===== src/rtl/sound_arbiter.sv =====
// sound_arbiter: single owner of the piezo playSound bus.
// Alarm beats outrank lullaby beats; handovers pass through a timed silence gap.
module sound_arbiter #(
    parameter int BEAT_W          = 13,
    parameter int SILENCE         = 0,
    parameter int GAP_TICKS       = 20,
    parameter int ALARM_MAX_TICKS = 6000
) (
    input  logic              clock,
    input  logic              reset,
    input  logic              tick,
    input  logic              lullaby_req,
    input  logic [BEAT_W-1:0] lullaby_beat,
    input  logic              alarm_req,
    input  logic [BEAT_W-1:0] alarm_beat,
    input  logic              cancel,
    input  logic              mute,
    output logic [BEAT_W-1:0] play_sound,
    output logic              grant_lullaby,
    output logic              grant_alarm,
    output logic              busy,
    output logic              alarm_timeout
);

    typedef enum logic [2:0] {
        IDLE,
        LULL,
        ALARM,
        GAP,
        TIMEOUT
    } state_t;

    localparam logic [BEAT_W-1:0] SIL        = BEAT_W'(SILENCE);
    localparam logic [7:0]        GAP_LAST   = 8'(GAP_TICKS - 1);
    localparam logic [15:0]       ALARM_LAST = 16'(ALARM_MAX_TICKS - 1);

    state_t      state;
    state_t      state_nxt;
    logic [7:0]  gap_cnt;
    logic [7:0]  gap_nxt;
    logic [15:0] alarm_cnt;
    logic [15:0] alarm_nxt;

    // Next state and counter values; cancel overrides everything.
    always_comb begin
        state_nxt = state;
        gap_nxt   = gap_cnt;
        alarm_nxt = alarm_cnt;
        if (cancel) begin
            state_nxt = IDLE;
            gap_nxt   = '0;
            alarm_nxt = '0;
        end else begin
            unique case (state)
                IDLE: begin
                    if (alarm_req) begin
                        state_nxt = ALARM;
                        alarm_nxt = '0;
                    end else if (lullaby_req) begin
                        state_nxt = LULL;
                    end
                end
                LULL: begin
                    if (alarm_req) begin
                        state_nxt = GAP;
                        gap_nxt   = '0;
                    end else if (!lullaby_req) begin
                        state_nxt = IDLE;
                    end
                end
                ALARM: begin
                    if (!alarm_req) begin
                        state_nxt = GAP;
                        gap_nxt   = '0;
                    end else if (tick) begin
                        alarm_nxt = alarm_cnt + 16'd1;
                        if (alarm_cnt == ALARM_LAST) begin
                            state_nxt = TIMEOUT;
                        end
                    end
                end
                GAP: begin
                    if (tick) begin
                        if (gap_cnt == GAP_LAST) begin
                            if (alarm_req) begin
                                state_nxt = ALARM;
                                alarm_nxt = '0;
                            end else if (lullaby_req) begin
                                state_nxt = LULL;
                            end else begin
                                state_nxt = IDLE;
                            end
                        end else begin
                            gap_nxt = gap_cnt + 8'd1;
                        end
                    end
                end
                TIMEOUT: begin
                    if (!alarm_req) begin
                        state_nxt = IDLE;
                    end
                end
                default: state_nxt = IDLE;
            endcase
        end
    end

    // State, counters and outputs registered from the next state.
    always_ff @(posedge clock) begin
        if (reset) begin
            state         <= IDLE;
            gap_cnt       <= '0;
            alarm_cnt     <= '0;
            play_sound    <= SIL;
            grant_lullaby <= 1'b0;
            grant_alarm   <= 1'b0;
            busy          <= 1'b0;
            alarm_timeout <= 1'b0;
        end else begin
            state         <= state_nxt;
            gap_cnt       <= gap_nxt;
            alarm_cnt     <= alarm_nxt;
            grant_lullaby <= (state_nxt == LULL);
            grant_alarm   <= (state_nxt == ALARM);
            busy          <= (state_nxt != IDLE);
            alarm_timeout <= (state_nxt == TIMEOUT);
            if (mute) begin
                play_sound <= SIL;
            end else if (state_nxt == LULL) begin
                play_sound <= lullaby_beat;
            end else if (state_nxt == ALARM) begin
                play_sound <= alarm_beat;
            end else begin
                play_sound <= SIL;
            end
        end
    end

endmodule


===== config.mk =====
export PLATFORM = asap7
export DESIGN_NAME = sound_arbiter
export DESIGN_NICKNAME = d
export VERILOG_FILES = /design/src/rtl/sound_arbiter.sv
export SDC_FILE = /design/constraint.sdc
export NUM_CORES = 1
export LEC_CHECK = 0
export BUFFER_PORTS_ARGS = -buffer_cell BUFx2_ASAP7_75t_R
export CAP_MARGIN = 15
export CORE_AREA = 1.5 1.5 11.4 7.7
export CORNER = TC
export DETAILED_ROUTE_END_ITERATION = 16
export DIE_AREA = 0 0 12.9 9.2
export GPL_ROUTABILITY_DRIVEN = 0
export HOLD_SLACK_MARGIN = 2.0
export PLACE_DENSITY = 0.85
export SLEW_MARGIN = 20
export SYNTH_ARGS = -nofsm -noshare
export SYNTH_HDL_FRONTEND = slang
export SYNTH_SLANG_ARGS = --single-unit

===== constraint.sdc =====
# times in ps, capacitances in fF
create_clock -name clock -period 420 [get_ports clock]
set_input_delay 21 -clock clock [delete_from_list [all_inputs] [get_ports clock]]
set_output_delay 21 -clock clock [all_outputs]
set_load 1 [all_outputs]

* Word-level counts from Yosys, hierarchy flattened
Cells that the tools add are included.
** Storage, ports and cells
- Word-level logic and storage cells :: 61
- Flip-flop bits (word level) :: 44
** Cells by class
- Muxes and demuxes :: 27
- Add/subtract/negate cells :: 2
- Reduce and logical (&&, ||, !) cells :: 8
- Equal/unequal tests :: 16
** Operator list (number)
- 2-to-1 mux 16 bit :: 5
- case mux 16 bit (3 select lines) :: 1
- 2-to-1 mux 3 bit :: 11
- 2-to-1 mux 8 bit :: 4
- 2-to-1 mux 13 bit :: 2
- case mux 8 bit (3 select lines) :: 1
- adder 16 x 1 -> 16 bit, second input constant :: 1
- equality test 16 x 13 -> 1 bit, second input constant :: 1
- case mux 3 bit (5 select lines) :: 1
- inequality test 2 bit, second input constant :: 7
- AND reduction 5 bit :: 2
- equality test 3 x 2 -> 1 bit, second input constant :: 3
- nonzero test 3 bit :: 3
- adder 8 x 1 -> 8 bit, second input constant :: 1
- equality test 8 x 5 -> 1 bit, second input constant :: 1
- equality test 3 x 1 -> 1 bit, second input constant :: 2
- equality test 3 bit, second input constant :: 2
- OR reduction 2 bit :: 2
- zero test 3 bit :: 1
- 2-to-1 mux 2 bit :: 1
- 2-to-1 mux 1 bit :: 1

* Longest topological paths before layout
Gate-level depths: netlist of run 1.
- Depth in word-level cells :: 9
- Depth in mapped cells :: 8
- Depth with buffers taken out :: 6

* Worst setup path before layout of run 1
Ideal clock, no wire load.
- Kind :: reg-to-reg
- Start :: register alarm_cnt[0]
- End :: register alarm_cnt[12]
- Clock period less this slack :: 305.4 ps
- Stages on the path, launching flop included :: 7
- Data arrival time :: 291.0 ps
- Setup slack :: 114.6 ps
- Cells stage by stage :: DFFHQNx1 > OR5x1 > OR3x1 > OR5x1 > OR3x1 > XOR2x2 > AND2x4
** Between the ends
- Cells in the longest elaborated chain, start to end :: 4
** RTL lines
- from (decl) :: RTL line 41 : logic [15:0] alarm_cnt;
- from (signal assigned) :: RTL line 122 : alarm_cnt <= alarm_nxt;
- adder 16 x 1 -> 16 bit :: RTL line 76 : alarm_nxt = alarm_cnt + 16'd1;
- 2-to-1 mux 16 bit :: RTL line 75 : end else if (tick) begin
- 2-to-1 mux 16 bit :: RTL line 72 : if (!alarm_req) begin
- case mux 16 bit (3 select lines) :: RTL line 54 : unique case (state)
No other way between the ends. The select of a mux whose other input is x is not followed.
A chain may end at the register's enable or synchronous reset.

* Final worst setup path of run 1
- Start :: register alarm_cnt[8]
- End :: register play_sound[0]
** Between the ends
- Cells in the longest elaborated chain, start to end :: 9
** RTL lines
- equality test 16 x 13 -> 1 bit (*) :: RTL line 77 : if (alarm_cnt == ALARM_LAST) begin
- 2-to-1 mux 3 bit (*) :: RTL line 77
- 2-to-1 mux 3 bit (*) :: RTL line 75
- 2-to-1 mux 3 bit (*) :: RTL line 72
- case mux 3 bit (5 select lines) (*) :: RTL line 54
- 2-to-1 mux 3 bit (*) :: RTL line 49 : if (cancel) begin
- equality test 3 x 2 -> 1 bit :: RTL line 131 : end else if (state_nxt == ALARM) begin
- 2-to-1 mux 13 bit :: RTL line 131
- 2-to-1 mux 13 bit (*) :: RTL line 129 : end else if (state_nxt == LULL) begin
- to (signal assigned) :: RTL line 130 : play_sound <= lullaby_beat;
- to (signal assigned) :: RTL line 132 : play_sound <= alarm_beat;
- to (decl) :: RTL line 18 : output logic [BEAT_W-1:0] play_sound,
Every way passes the cells marked *; elsewhere a longest branch is shown, timed or not.

==> flow_metrics.py, run 1 <==
metrics = {
    "status": {
        "status": "finished, final reports clean",
    },
    "setup_path": {
        "critPathCaptureType": "register",
        "cp-start-kind": "register",
        "crit_type": "register to register",
        "r2r_cells": 7,
        "r2r_slack_ps": 87,
        "setup.worst_path.start": "alarm_cnt[8]$_SDFFE_PP0P_",
        "endpoint": "play_sound[0]$_SDFF_PP0_",
        "r2r_start": "alarm_cnt[8]$_SDFFE_PP0P_",
        "cp.arrival_ps": 380,
        "cp_max_fo": 14,
        "required_ps": 467,
        "r2r-end": "play_sound[0]$_SDFF_PP0_",
    },
    "placement": {
        "portBuffers": 49,
        "pre_cts_ws_ps": 95.2,
        "post-dp-hpwl_um": 468,
    },
    "cells_and_area": {
        "layout-area-overhead-vs-synth_pct": 21.3,
        "nFillCells": 280,
        "layout_common_cells": "82 x BUFx2, 43 x AND3x1, 43 x DFFHQNx1, 28 x INVx1, 17 x OA21x2",
        "antenna_cells": 0,
        "finalNetCount": 350,
        "drive_gt1_share_pct": 43.7,
        "final_common_cell": "BUFx2",
    },
    "clock_network": {
        "cts_tree": "done",
        "numCtsBuffers": 5,
        "htree_num_levels": 2,
        "clk_latency_ps": 58,
        "clk_pin_slew_ps": 45,
        "post_cts_resized": 0,
        "root_buffer": "BUFx2",
        "cts.sinks": 43,
        "clockBufferDepth": 2,
    },
    "min_path": {
        "hp-class": "input pin to register",
        "min_from": "alarm_req",
    },
    "logic_synthesis": {
        "ys_types": 27,
        "ys_ff_latch": 43,
        "synth_area_leader_cell": "DFFHQNx1",
        "synth-main-ff-cell": "DFFHQNx1",
        "synth_top_area_share_pct": 39.8,
        "ys_async_sr_fraction_pct": 0,
        "synth_nets": 279,
        "ys_warn_count": 1,
        "seq_area_frac_synth_pct": 39.8,
        "syn_avg_cell_area_um2": 0.128,
        "netlist_top_cells_area": "DFFHQNx1 40%, AND3x1 12%, OA21x2 5.5%",
        "synth_area_um2": 31.5,
        "syn_inst": 246,
    },
    "sta": {
        "tightest_slew_ps": 114,
        "setup_tns_ps": 0,
        "grt_setup_unrepaired": "false",
        "setup_slack_ps": 86.6,
        "timing.fmax_mhz": 3000,
        "fin_skew_ps": 6.61,
        "fin_hold_ws_ps": 7.03,
        "finalHoldViolations": 0,
        "final_max_slew_viol_count": 0,
        "relSlewSlack_pct": 64.5,
        "layout_min_cycle_time_ps": 333,
        "period_share_pct": 79.4,
        "setup_viol_count_final": 0,
    },
    "grt": {
        "gr-total-overflow": 0,
        "grt_pass1_wl_um": 1080,
        "grt_max_degree": 16,
        "grt_pass1_vias": 2252,
        "grtUsageTotal_pct": 6.88,
    },
    "route": {
        "viasPerCell": 7.07,
        "drt-initial-drc-count": 91,
        "postRouteAntennaNets": 0,
        "firstDrtPassIters": 2,
        "wl_um": 668,
        "routedWlPerCell_um": 1.85,
        "num_vias": 2561,
        "drc_errors": 0,
    },
    "floorplanning": {
        "die_x_um": 12.9,
        "core.rowCount": 22,
        "die_y_um": 9.20,
        "initial_core_util_pct": 53.7,
        "die_area_um2": 119,
        "io_pins": 50,
        "coreArea_um2": 58.7,
    },
    "power": {
        "total_leakage_power_uw": 0.0359,
        "vdd_drop_max_v": 0.00308,
        "power.density_nw_per_um2": 6220,
    },
    "flow_run": {
        "max-cap-violations": 0,
    },
}
==> repair_timing <==
item / CTS / global route
hold buffers: 28 / 0
endpoints found under the setup margin: 0 / 0
endpoints found under the hold margin: 14 / 0
setup buffers: 0 / 0
==> flip-flops by register name, summed over array words and instances (netlist names) <==
signal and count:
alarm_cnt 16, play_sound 13, gap_cnt 8, state 2, alarm_timeout 1, busy 1, grant_alarm 1, grant_lullaby 1
==> cell families after synthesis <==
| logic type | share of synthesized area, % |
|---|---|
| simple gates | 29.8 |
| xor+xnor | 5.60 |
| buf+inv | 7.68 |
| flops | 39.8 |
| compound gates | 17.1 |
==> critical path, cell delays in order (launching register included) <==
cell and delay, ps:
DFFHQNx1 84, OR5x1 56, NOR2x1 13, AND5x1 50, AO21x2 46, AND3x1 32, OA21x2 22, BUFx2 17
==> final cells by class <==
cell class / count / area (µm²) / area share (%)
multi-input cells: 162 / 16.6 / 43.3
clock buffers: 6 / 0.802 / 2.10
flip-flops and latches: 43 / 12.5 / 32.8
inverters: 28 / 1.22 / 3.20
repair buffers: 77 / 5.61 / 14.7
well taps: 44 / 1.28 / 3.36
clock inverters: 2 / 0.204 / 0.534
==> synth_stat cells, types with 5 or more instances <==
cell      number
AOI21x1        9
OR3x1         13
AND3x1        43
AND4x1         5
BUFx2          8
AND2x2        14
INVx1         28
NOR2x1         7
OA211x2        5
OA21x2        17
XNOR2x2        7
OAI21x1       13
DFFHQNx1      43
==> worst min-delay path by stage <==
stage | end | slack, ps | depth (start not counted)
finish | alarm_timeout$_SDFF_PP0_ | 7 | 3
global route | alarm_timeout$_SDFF_PP0_ | 3 | 3
CTS | alarm_timeout$_SDFF_PP0_ | 3 | 3
detailed placement | alarm_cnt[5]$_SDFFE_PP0P_ | 59 | 3
global placement | alarm_cnt[5]$_SDFFE_PP0P_ | 59 | 3
floorplan | alarm_cnt[5]$_SDFFE_PP0P_ | 37 | 2
==> metal layers <==
| metal | wire, µm | up-vias | track usage, % |
|---|---|---|---|
| M5 | 24 | 0 | 2.23 |
| M7 | 0 | - | 0 |
| M1 | - | 991 | - |
| M3 | 275 | 194 | 11.6 |
| M2 | 281 | 1352 | 17.8 |
| M4 | 87 | 24 | 2.18 |
| M6 | 0 | 0 | 0 |
==> per-stage QoR <==
step                      cells  total power, µW  util [%]  cell area, µm²
after floorplan             246              150         -            31.5
final                       362              238      65.1            38.2
after detailed placement    326              157      59.9            35.2
after global placement      326              156      59.9            35.2
after global routing        362              244      65.1            38.2
after CTS                   362              238      65.1            38.2
==> power by group <==
part	internal, µW	total (µW)	switching [µW]
Sequential	122	123	1.34
Combinational	15.2	31.1	15.9
Clock	38.9	83.4	44.5
Total	176	238	61.7
No activity file was read; power rests on OpenSTA's default activity.
==> inputs of run 2 (changes only) <==
--- a/config.mk
+++ b/config.mk
@@ -5,12 +5,13 @@
 export SDC_FILE = /design/constraint.sdc
 export NUM_CORES = 1
 export LEC_CHECK = 0
+export ABC_AREA = 1
 export BUFFER_PORTS_ARGS = -buffer_cell BUFx2_ASAP7_75t_R
 export CAP_MARGIN = 15
-export CORE_AREA = 1.5 1.5 11.4 7.7
+export CORE_AREA = 1.5 1.5 12.6 8.4
 export CORNER = TC
 export DETAILED_ROUTE_END_ITERATION = 16
-export DIE_AREA = 0 0 12.9 9.2
+export DIE_AREA = 0 0 14.1 9.9
 export GPL_ROUTABILITY_DRIVEN = 0
 export HOLD_SLACK_MARGIN = 2.0
 export PLACE_DENSITY = 0.85
==> constraint.sdc (replaced) <==
# times in ps, capacitances in fF
create_clock -name clock -period 330 [get_ports clock]
set_input_delay 16.5 -clock clock [delete_from_list [all_inputs] [get_ports clock]]
set_output_delay 16.5 -clock clock [all_outputs]
set_load 1 [all_outputs]
==> flow_metrics.py, run 2 <==
metrics = {
    "status": {
        "status": "finished, final reports clean",
    },
    "route": {
        "m3_length_um": 372,
        "firstDrtPassIters": 2,
        "drt-initial-drc-count": 49,
        "viasPerCell": 6.41,
        "wl_um": 803,
        "postRouteAntennaNets": 0,
        "num_vias": 2956,
        "routed-wl-m4_um": 73,
        "drc_errors": 0,
        "wl_m2_um": 321,
        "routedWlPerCell_um": 1.74,
    },
    "cells_and_area": {
        "seqCellArea_um2": 12.6,
        "layout-area-overhead-vs-synth_pct": 20.8,
        "nFillCells": 343,
        "largest_reg_flops": 16,
        "antenna_cells": 0,
        "drive_gt1_share_pct": 41.4,
        "top_regs": "alarm_cnt x16, play_sound x13, gap_cnt x8",
        "final_common_cell": "BUFx2",
        "finalNetCount": 443,
        "top_register": "alarm_cnt",
        "multi_input_area_um2": 24.8,
        "layout_common_cells": "86 x BUFx2, 45 x INVx1, 42 x DFFHQNx1, 31 x NAND3x1",
        "layout.cells.non_filler": 461,
    },
    "clock_network": {
        "root_buffer": "BUFx4",
        "numCtsBuffers": 5,
        "clockBufferDepth": 2,
        "clk_pin_slew_ps": 26,
        "htree_num_levels": 2,
        "cts_tree": "done",
        "cts.sinks": 43,
        "clk_latency_ps": 57,
    },
    "logic_synthesis": {
        "ys_warn_count": 1,
        "ys_top_cells_by_count": "45 x INVx1, 43 x DFFHQNx1, 31 x NAND3x1",
        "synth-main-ff-cell": "DFFHQNx1",
        "ys_async_sr_fraction_pct": 0,
        "synth_area_leader_cell": "DFFHQNx1",
        "ys_ff_latch": 43,
        "synth_top_area_share_pct": 30.4,
        "syn_inst": 313,
        "seq_area_frac_synth_pct": 30.4,
        "netlist_top_cells_area": "DFFHQNx1 30%, NAND3x1 12%, AOI21x1 7.6%",
        "synth_nets": 346,
        "ys_types": 33,
        "yosysMostFrequentCell": "INVx1",
        "synth_area_um2": 41.2,
        "syn_avg_cell_area_um2": 0.132,
    },
    "flow_run": {
        "max-cap-violations": 0,
    },
    "sta": {
        "fin_skew_ps": 3.38,
        "layout_min_cycle_time_ps": 317,
        "setup_viol_count_final": 0,
        "finalHoldViolations": 0,
        "setup_slack_ps": 12.8,
        "setup_tns_ps": 0,
        "fin_hold_ws_ps": 3.29,
        "tightest_slew_ps": 87.3,
        "relSlewSlack_pct": 72.7,
        "timing.fmax_mhz": 3150,
        "final_max_slew_viol_count": 0,
        "grt_setup_unrepaired": "false",
        "period_share_pct": 96.1,
    },
    "floorplanning": {
        "die_area_um2": 140,
        "coreArea_um2": 74.7,
        "core.rowCount": 25,
        "io_pins": 50,
        "initial_core_util_pct": 55.1,
        "die_y_um": 9.90,
        "die_x_um": 14.1,
    },
    "setup_path": {
        "cp.arrival_ps": 373,
        "cp-start-kind": "register",
        "required_ps": 386,
        "critPathCaptureType": "register",
        "cp_max_fo": 9,
        "crit_type": "register to register",
    },
    "power": {
        "vdd_drop_max_v": 0.00341,
        "power.density_nw_per_um2": 6480,
        "pwr-share-comb_pct": 20.5,
        "pwr-share-seq_pct": 49.0,
        "clock_power_share_pct": 30.5,
        "total_leakage_power_uw": 0.0430,
        "p_int_uw": 230,
        "switching_share_pct": 28.7,
        "p_switching_uw": 92.6,
    },
    "grt": {
        "grt_pass1_wl_um": 1300,
        "grt_pass1_vias": 2833,
        "grt_max_degree": 14,
        "gr-total-overflow": 0,
        "grtUsageTotal_pct": 7.24,
    },
    "placement": {
        "place_inst": 415,
        "portBuffers": 49,
        "post-dp-hpwl_um": 622,
        "pre_cts_ws_ps": 30.1,
    },
    "min_path": {
        "hp-class": "input pin to register",
    },
}
run 2: changes by cell type after synthesis, sizes merged, moves of 18 or more:
cell	before	now
INV	28	56
AOI21	9	27
NOR2	7	32
NAND3	0	35
AND3	44	13
NAND2	3	35
run 2: what timing repair did:
item,in CTS,in global routing
endpoints found under the hold margin,16,2
setup endpoints to repair,0,7
hold buffers,35,2
setup buffers,0,1
gates resized for setup,0,1
run 2: cell families after synthesis:
group / Yosys count / synth area share, %
flops: 43 / 30.4
compound gates: 62 / 16.9
simple gates: 142 / 42.1
xor+xnor: 3 / 1.17
buf+inv: 63 / 9.41
run 2: final cells by class:
type                       instances  area share [%]
multi-input combinational        207            49.8
inverter                          56            5.51
clock buffer                       7            1.67
sequential                        43            25.2
tap                               50            2.93
clock inverter                     1           0.146
timing repair buffer              97            14.8
run 2: power groups by stage:
stage	logic, µW	clock network, µW	registers, µW
after floorplan	45.6	0	165
after global placement	58.4	0	165
after detailed placement	59.2	0	165
after CTS	64.7	99.4	158
after global routing	68.6	103	158
final	65.9	98.5	158
run 2: worst max-delay path, cell delays in order (launching register included):
cell and delay (ps):
DFFHQNx1 78, NAND2x2 29, INVx2 13, NAND2x2 16
NOR3x1 17, AOI21x1 18, NOR3x1 35, BUFx3 47
NAND3x1 24, AOI21x1 12, BUFx2 23
run 2: metrics by stage:
stage	util, %	total power, µW	area (µm²)
floorplan	-	210	41.2
global placement	61.7	223	46.1
detailed placement	61.7	224	46.1
CTS	66.3	322	49.5
global route	66.6	330	49.8
finish	66.6	322	49.8
run 2: path summary, 6_finish.rpt:
kind / from / cells past startpoint / endpoint / slack, ps
hold reg to reg: alarm_cnt[15]$_SDFFE_PP0P_ / 2 / alarm_cnt[15]$_SDFFE_PP0P_ / 71
hold / removal: alarm_beat[4] / 4 / play_sound[4]$_SDFF_PP0_ / 3
setup / recovery: gap_cnt[6]$_SDFFE_PP0P_ / 10 / play_sound[5]$_SDFF_PP0_ / 13
setup reg to reg: gap_cnt[6]$_SDFFE_PP0P_ / 10 / play_sound[5]$_SDFF_PP0_ / 13
run 2: metal layers:
layer / vias up / share of wire [%] / GRT usage (%)
M6: 0 / 0 / 0
M5: 0 / 4.5 / 2.57
M4: 39 / 9.1 / 2.88
M7: - / 0 / 0
M3: 164 / 46 / 13.9
M1: 1195 / - / -
M2: 1558 / 40 / 15.9
==> inputs of run 3 (changes only) <==
--- a/config.mk
+++ b/config.mk
@@ -8,13 +8,13 @@
 export ABC_AREA = 1
 export BUFFER_PORTS_ARGS = -buffer_cell BUFx2_ASAP7_75t_R
 export CAP_MARGIN = 15
-export CORE_AREA = 1.5 1.5 12.6 8.4
+export CORE_AREA = 1.5 1.5 13.6 9
 export CORNER = TC
 export DETAILED_ROUTE_END_ITERATION = 16
-export DIE_AREA = 0 0 14.1 9.9
+export DIE_AREA = 0 0 15.1 10.5
 export GPL_ROUTABILITY_DRIVEN = 0
 export HOLD_SLACK_MARGIN = 2.0
-export PLACE_DENSITY = 0.85
+export PLACE_DENSITY = 0.75
 export SLEW_MARGIN = 20
 export SYNTH_ARGS = -nofsm -noshare
 export SYNTH_HDL_FRONTEND = slang
==> flow_metrics.py, run 3 (synthesized netlist as in run 2, its figures left out) <==
metrics = {
    "sta": {
        "layout_min_cycle_time_ps": 318,
        "tightest_slew_ps": 82.7,
        "finalHoldViolations": 0,
        "relSlewSlack_pct": 74.2,
        "timing.fmax_mhz": 3150,
        "setup_viol_count_final": 0,
        "final_max_slew_viol_count": 0,
        "period_share_pct": 96.2,
        "fin_skew_ps": 5.31,
        "setup_tns_ps": 0,
        "grt_setup_unrepaired": "false",
    },
    "route": {
        "top_layer": "M5",
        "routed-wl-m4_um": 62,
        "wl_m2_um": 330,
        "routedWlPerCell_um": 1.67,
        "wl_um": 811,
        "num_vias": 3037,
        "postRouteAntennaNets": 0,
        "drc_errors": 0,
        "m3_length_um": 375,
        "viasPerCell": 6.25,
        "drt-initial-drc-count": 81,
        "firstDrtPassIters": 3,
    },
    "cells_and_area": {
        "largest_reg_flops": 16,
        "nFillCells": 425,
        "top_regs": "alarm_cnt x16, play_sound x13, gap_cnt x8",
        "post-route-util_pct": 59.1,
        "antenna_cells": 0,
        "finalNetCount": 464,
        "top_register": "alarm_cnt",
        "layout_common_cells": "101 x BUFx2, 45 x INVx1, 42 x DFFHQNx1, 31 x NAND3x1",
        "drive_gt1_share_pct": 44.2,
        "layout-area-overhead-vs-synth_pct": 25.8,
        "final_common_cell": "BUFx2",
        "final_cell_area_um2": 51.8,
    },
    "power": {
        "power.density_nw_per_um2": 6770,
        "pwr-share-comb_pct": 20.5,
        "p_int_uw": 252,
        "p_switching_uw": 98.6,
        "pwr-share-seq_pct": 45.0,
        "switching_share_pct": 28.1,
        "vdd_drop_max_v": 0.00217,
        "power_uw": 351,
        "clock_power_share_pct": 34.5,
        "total_leakage_power_uw": 0.0453,
    },
    "setup_path": {
        "r2r_start": "alarm_cnt[0]$_SDFFE_PP0P_",
        "setup.worst_path.start": "alarm_cnt[0]$_SDFFE_PP0P_",
        "critPathCaptureType": "register",
        "crit_family": "simple AND/OR/NAND/NOR gates",
        "endpoint": "play_sound[11]$_SDFF_PP0_",
        "crit_type": "register to register",
        "r2r_slack_ps": 12,
        "r2r_cells": 11,
        "crit_chain": "NOR2x2 > NAND2x2 > NOR2x2 > NAND2x2 > OAI21x1 > NAND2x2 > NOR2x2 > BUFx6f > NAND3x1 > AOI21x1 > BUFx2",
        "cp_max_fo": 9,
        "path_buf_inv": 2,
        "slowest_delay_ps": 80,
        "r2r-end": "play_sound[11]$_SDFF_PP0_",
        "cp.arrival_ps": 365,
        "cp_num_cells": 11,
        "cp-start-kind": "register",
        "required_ps": 377,
        "critPathSlowestCell": "DFFHQNx2",
    },
    "clock_network": {
        "cts_tree": "done",
        "htree_num_levels": 2,
        "clockBufferDepth": 2,
        "cts.sinks": 43,
        "clk_pin_slew_ps": 28,
        "clk_latency_ps": 60,
        "root_buffer": "BUFx4",
        "numCtsBuffers": 5,
    },
    "floorplanning": {
        "io_pins": 50,
        "core.rowCount": 27,
        "die_x_um": 15.1,
        "die_area_um2": 159,
        "die_y_um": 10.5,
        "initial_core_util_pct": 46.9,
        "coreArea_um2": 87.8,
    },
    "min_path": {
        "hp-class": "input pin to register",
    },
    "status": {
        "status": "finished, final reports clean",
    },
    "grt": {
        "grtUsageTotal_pct": 6.57,
        "grt_pass1_vias": 2936,
        "grt_max_degree": 15,
        "grt_pass1_wl_um": 1350,
        "gr-total-overflow": 0,
    },
    "placement": {
        "post-dp-hpwl_um": 603,
        "portBuffers": 49,
        "place_area_um2": 46.3,
    },
    "flow_run": {
        "max-cap-violations": 0,
    },
}
## run 3: how the worst min path moves through the flow
stage	endpoint	from	cells past startpoint
global placement	play_sound[8]$_SDFF_PP0_	lullaby_beat[8]	3
CTS	play_sound[10]$_SDFF_PP0_	alarm_beat[10]	4
detailed placement	play_sound[2]$_SDFF_PP0_	lullaby_beat[2]	3
finish	play_sound[10]$_SDFF_PP0_	alarm_beat[10]	4
floorplan	play_sound[4]$_SDFF_PP0_	lullaby_beat[4]	2
global route	play_sound[9]$_SDFF_PP0_	alarm_beat[9]	4
## run 3: power groups by stage
stage	Combinational [µW]	Sequential [µW]	Clock, µW
after CTS	67.8	158	122
after global routing	74.9	158	127
after global placement	58.6	165	0
after floorplan	45.6	165	0
final	71.9	158	121
after detailed placement	59.1	165	0
## run 3: timing repair
item / 4_1_cts / 5_1_grt
resized for setup: 0 / 1
hold endpoints to repair: 16 / 2
setup buffers: 0 / 7
endpoints found under the setup margin: 0 / 7
hold buffers: 51 / 1
## run 3: tightest hold or removal path, stage by stage
cell and delay (ps):
BUFx2 16, NAND3x1 17, AOI21x1 10, BUFx2 18
## run 3: final cells by class
cell class / instances / area, µm² / share of cell area [%]
tap: 54 / 1.57 / 3.04
clock inverter: 1 / 0.102 / 0.197
inverter: 56 / 2.74 / 5.29
timing repair buffer: 118 / 9.03 / 17.4
sequential: 43 / 12.6 / 24.2
multi-input combinational: 207 / 24.8 / 47.8
clock buffer: 7 / 1.06 / 2.05
## run 3: through the flow
step | setup slack (ps) | instances | hold WS [ps]
final | 12.5 | 486 | 3.07
after global routing | 1.22 | 486 | 3.09
after CTS | 11.1 | 478 | 2.22
after detailed placement | 18.1 | 419 | 48.6
after global placement | 23.4 | 419 | 48.0
after floorplan | 46.4 | 313 | 26.2
## run 3: metal layers
metal	GRT usage, %	up-vias
M1	-	1238
M2	14.9	1615
M3	12.4	138
M4	2.21	46
M5	2.57	0
M6	0	0
M7	0	-
